$ cat config.mk
export PLATFORM = ihp-sg13g2
export DESIGN_NAME = knight_move_check
export DESIGN_NICKNAME = d
export VERILOG_FILES = /design/src/rtl/knight_pkg.sv /design/src/rtl/knight_move_check.sv
export SDC_FILE = /design/constraint.sdc
export NUM_CORES = 1
export LEC_CHECK = 0
export BUFFER_PORTS_ARGS = -buffer_cell sg13g2_buf_2
export CORE_AREA = 18 18 81 84
export DETAILED_ROUTE_END_ITERATION = 10
export DIE_AREA = 0 0 99 102
export PLACE_DENSITY_LB_ADDON = 0.3
export SLEW_MARGIN = 10
export SYNTH_ARGS = -nofsm -noshare
export SYNTH_HDL_FRONTEND = slang
export SYNTH_SLANG_ARGS = --single-unit
$ cat constraint.sdc
create_clock -name vclk -period 1.05
set_input_delay 0.0525 -clock vclk [all_inputs]
set_output_delay 0.0525 -clock vclk [all_outputs]
set_load 0.05 [all_outputs]
$ cat src/rtl/knight_pkg.sv
// Shared types and constants for the knight's tour checker and the tour solver.
package knight_pkg;

  typedef enum logic [2:0] {
    NONE         = 3'd0,
    RANGE        = 3'd1,
    REVISIT      = 3'd2,
    ILLEGAL_MOVE = 3'd3,
    NOT_CLOSED   = 3'd4
  } err_t;

  typedef enum logic [1:0] {
    IDLE  = 2'd0,
    FIRST = 2'd1,
    RUN   = 2'd2,
    DONE  = 2'd3
  } chk_state_t;

  // The eight knight offsets as (dx, dy) pairs, index-aligned.
  localparam logic signed [2:0] KNIGHT_DX [8] = '{3'sd1, 3'sd2, 3'sd2, 3'sd1,
                                                  -3'sd1, -3'sd2, -3'sd2, -3'sd1};
  localparam logic signed [2:0] KNIGHT_DY [8] = '{3'sd2, 3'sd1, -3'sd1, -3'sd2,
                                                  -3'sd2, -3'sd1, 3'sd1, 3'sd2};

endpackage

$ cat src/rtl/knight_move_check.sv
// Combinational check that (ax,ay) -> (bx,by) is a single knight move.
module knight_move_check
  import knight_pkg::*;
(
  input  logic [4:0] ax,
  input  logic [4:0] ay,
  input  logic [4:0] bx,
  input  logic [4:0] by,
  output logic       legal
);

  localparam logic [5:0] STEP_S = 6'(KNIGHT_DY[1]);
  localparam logic [5:0] STEP_L = 6'(KNIGHT_DX[1]);

  logic signed [5:0] dx;
  logic signed [5:0] dy;
  logic [5:0]        adx;
  logic [5:0]        ady;

  assign dx  = $signed({1'b0, ax}) - $signed({1'b0, bx});
  assign dy  = $signed({1'b0, ay}) - $signed({1'b0, by});
  assign adx = dx[5] ? 6'(-dx) : 6'(dx);
  assign ady = dy[5] ? 6'(-dy) : 6'(dy);

  assign legal = ((adx == STEP_S) && (ady == STEP_L)) ||
                 ((adx == STEP_L) && (ady == STEP_S));

endmodule

* After elaboration in Yosys (flattened, before gate mapping)
Index checks and enable logic that the tools add are counted.
Word-level totals: register bits 0, bits of input ports 20, word-level logic and storage cells 13
Cells by class: add/sub/neg operators 4, equal/unequal tests 4, mux-type cells 2, reduce and logical (&&, ||, !) cells 3
Operators with widths (count):
- 6-bit by 1-bit == test with 1-bit output, second input constant | 2
- 6-bit by 2-bit == test with 1-bit output, second input constant | 2
- 6-bit 2-to-1 mux | 2
- 6-bit negation | 2
- 5-bit by 5-bit subtractor with 6-bit output | 2
- 1-bit logical AND | 2
- 1-bit logical OR | 1

* Logic depth before layout (Yosys ltp)
depth in word-level cells 6, mapped depth 7, gate-level depth less buffers 7

* Least setup slack after synthesis
No wires, ideal clock.
path kind in2out, start input port bx[0], end output port legal, arrival time 1.339 ns, setup slack -0.342 ns, stages 7, path buffers 0, cells stage by stage nor2b_2 -> a21oi_2 -> a221oi_1 -> mux2_1 -> a221oi_1 -> or3_1 -> a221oi_1
On the way: longest elaborated chain between the ends 6, elaborated cells on any way between the ends 8, classes of those cells add/sub (2); eq/ne (2); mux (1); reduce/logical (3)
RTL lines:
- start: declaration | RTL line knight_move_check.sv:7 | input logic [4:0] bx,
- 5-bit by 5-bit subtractor with 6-bit output * | RTL line knight_move_check.sv:20 | assign dx = $signed({1'b0, ax}) - $signed({1'b0, bx});
- 6-bit negation | RTL line knight_move_check.sv:22 | assign adx = dx[5] ? 6'(-dx) : 6'(dx);
- 6-bit 2-to-1 mux * | RTL line knight_move_check.sv:22
- 6-bit by 1-bit == test with 1-bit output / 6-bit by 2-bit == test with 1-bit output (equally long branches) | RTL line knight_move_check.sv:25, knight_move_check.sv:26
- 1-bit logical AND (on tied branches) | RTL line knight_move_check.sv:25, knight_move_check.sv:26
- 1-bit logical OR * | RTL line knight_move_check.sv:25 | assign legal = ((adx == STEP_S) && (ady == STEP_L)) ||
- end: declaration | RTL line knight_move_check.sv:9 | output logic legal
Mark *: on every way between the ends. The rest lies on a longest branch, timed or not.

* Worst setup path in the final report
start input port ax[0], end output port legal
On the way: longest elaborated chain between the ends 6, elaborated cells on any way between the ends 8, classes of those cells add/sub (2); eq/ne (2); mux (1); reduce/logical (3)
RTL lines:
- start: declaration | RTL line knight_move_check.sv:5 | input logic [4:0] ax,
- 5-bit by 5-bit subtractor with 6-bit output * | RTL line knight_move_check.sv:20
- 6-bit negation | RTL line knight_move_check.sv:22
- 6-bit 2-to-1 mux * | RTL line knight_move_check.sv:22
- 6-bit by 1-bit == test with 1-bit output / 6-bit by 2-bit == test with 1-bit output (equally long branches) | RTL line knight_move_check.sv:25, knight_move_check.sv:26
- 1-bit logical AND (on tied branches) | RTL line knight_move_check.sv:25, knight_move_check.sv:26
- 1-bit logical OR * | RTL line knight_move_check.sv:25
Marked as above.

==> implementation parameters <==
Parameter                              Value

Outcome
  Run status    finished with violations
  Failing checks    setup timing

Clock network
  Hold bufs inserted after CTS    0

Synthesis
  Proportion of synthesized chip area in sequential cells    0
  Total nets after synthesis    139
  Mapped cell area    1185 sq um
  Yosys synthesis warning count    0
  Average footprint of a synthesized cell    9.956 sq um
  Distinct cell type count after synthesis    27
  Number of standard cells after synthesis    119

Detailed routing
  Number of search-and-repair iterations in the first detailed-routing pass    4
  Routed len/inst    17.85 um
  Via density    5.594
  Final routed DRC violation total    0
  Routed via count    1074
  Iter 0 DRT Violations    47
  Total wirelength of the detailed-routed design    3428 um
  Final antenna-violating net count    0

Setup path
  Launching element type of the critical path    primary input
  Peak fanout along the critical path    3
  Worst Setup End Kind    output port
  Library cell appearing most often on the critical path    sg13g2_a221oi_1
  Worst endpoint data arrival time    1290 ps
  Required time of the worst setup path    1000 ps
  Critical path start-end classification    in2out
  Longest individual stage delay on the worst path    220 ps
  CP Cell Sequence    buf_2, nand2b_2, a221oi_1, nor4_2, buf_1, nor2_2, a221oi_1, or3_1, a221oi_1, buf_4
  Worst-path cell with the longest stage delay    sg13g2_a221oi_1

STA
  Setup TNS    -288.7 ps
  Final hold violation count    0
  Shortest clock period the worst path allows after layout    1339 ps
  Max Slew Vio Count    0
  Final-layout worst hold slack    520.5 ps
  Tightest Pin Transition    218.5 ps
  Achievable Freq    747.0 MHz
  Finish-stage setup viols    1
  Worst max-slew margin expressed relative to the limit    0.9129
  Period Utilization, post-route    1.275
  Worst path setup slack after routing    -288.7 ps
  Max-fanout violation count    0
  Setup repair after global routing missed its margin    yes

Hold path
  Kind of path behind the tightest hold check    in2out
  Hold path endpoint    legal
  Worst Hold Depth    6
  Beginning of the worst hold path    ay[4]

Power
  Psw    134.1 uW
  Part of the power in combinational logic    1.000
  Cell area power density    144.5 nW/um^2
  Sequential logic power    0 uW
  Design internal power    136.4 uW
  Leading power group    combinational cells
  Leak pwr    0.1392 uW
  Switching fraction of total power    0.4953
  Combinational Power    271 uW
  Relative contribution of sequential cells to total power    0
  Largest voltage drop on the vdd net    1443 uV

Layout
  Sequential cells    0
  Fraction of layout cells with a size suffix above 1    0.1823
  Leading cell types in the layout, fill and taps excluded    sg13g2_buf_1 (50), sg13g2_buf_2 (21), sg13g2_nor2_1 (12)
  Filler Cell Count    267
  Post-Layout Cell Count    192
  Total area of multi-input combinational cells    1185 sq um
  Total number of nets in the final design    214
  Sequential cell area    0 sq um
  Final core utilization    0.4670
  Area Overhead vs Synth    58.04%
  Antenna diode count    0
  Clock buffer cells    0
  Commonest non-fill, non-tap cell in the layout    sg13g2_buf_1

Floorplan
  Taps Inserted    0
  Height of the die    102 um
  Count of standard-cell rows    17
  IO Pins    21
  Starting density of the core    0.2955
  Die extent in x    99 um
  Area enclosed by the die boundary    10100 sq um
  Core outline area    4010 sq um

GRT
  Global-route wire length before repair    5832 um
  Busiest layer in global routing    Metal2
  All-Layer GR Usage    0.04725
  Via count of the first global-routing pass    1051
  Metal4 demand-to-capacity share in global routing    0.005172
  Antenna violations before repair    0
  Pin count of the biggest net entering global routing    8
  Global routing usage on Metal2    0.1392
  Residual overflow from global routing    0
  Metal3 Track Usage GR    0.05425

Flow run
  # Max-Cap Violations    0

Placed design
  Routability congestion estimate from global placement    0.5078
  Detailed placer's ending HPWL    2956 um
  Inst Count DP    188
  Count of buffers from port buffering    21
cell families (layout without fill, tap and decap cells):
logic type             Yosys count  after routing  share of synthesized area
buffers and inverters           10             83                    0.04901
AND/OR/NAND/NOR                 78             78                     0.6203
AO/OA/AOI/OAI                   23             23                     0.2266
multiplexers                     2              2                    0.03063
XOR/XNOR                         6              6                    0.07351
power by group through the flow:
| stage | logic (uW) | clock network, uW | registers (uW) |
|---|---|---|---|
| after floorplan | 132 | 0 | 0 |
| after global placement | 239 | 0 | 0 |
| after detailed placement | 249 | 0 | 0 |
| after CTS | 257 | 0 | 0 |
| after global routing | 302 | 0 | 0 |
how the worst max path moves through the flow:
stage / startpoint / end / depth (start not counted)
final: ax[0] / legal / 10
after global routing: ax[0] / legal / 10
after CTS: ax[1] / legal / 10
after floorplan: bx[0] / legal / 7
after global placement: bx[0] / legal / 10
after detailed placement: bx[0] / legal / 10
cell usage after synthesis, types with 3 or more instances:
cell	instances	share of area
sg13g2_nor2_1	13	0.080
sg13g2_nand2b_1	11	0.084
sg13g2_nand3_1	11	0.084
sg13g2_inv_1	9	0.041
sg13g2_nor2b_1	9	0.069
sg13g2_nor3_1	9	0.069
sg13g2_a221oi_1	8	0.098
sg13g2_a21oi_1	7	0.054
sg13g2_nor4_1	5	0.046
sg13g2_nand2_1	4	0.025
sg13g2_nand4_1	4	0.037
sg13g2_xor2_1	4	0.049
sg13g2_o21ai_1	3	0.023
sg13g2_or4_1	3	0.037
worst max-delay path, delay by kind of cell:
| family | cells | cell delay (ps) |
|---|---|---|
| buffers and inverters | 3 | 330 |
| AO/OA/AOI/OAI | 3 | 440 |
| AND/OR/NAND/NOR | 4 | 460 |
layer usage:
layer   part of all wire  wire length [um]
Metal4             0.061               208
Metal3              0.34              1170
Metal2              0.60              2049
Metal5                 0                 0
repair_timing:
action	CTS	global route
resized for setup	5	8
endpoints found under the setup margin	1	1
pin swaps	1	9
setup buffers	0	4
layout make-up:
class              count  area share
multi-input cells    109      0.6328
repair buffers        74      0.3401
inverters              9     0.02713
metrics by stage:
stage               cell area (sq um)  total power [uW]  setup WS [ps]
floorplan                        1185             131.9         -341.6
global placement                 1740             238.8         -238.3
detailed placement               1740             249.0         -303.1
CTS                              1785             256.5         -265.3
global route                     1872             301.9         -401.8
finish                           1872             270.6         -288.7
(Power assumes the default switching activity.)
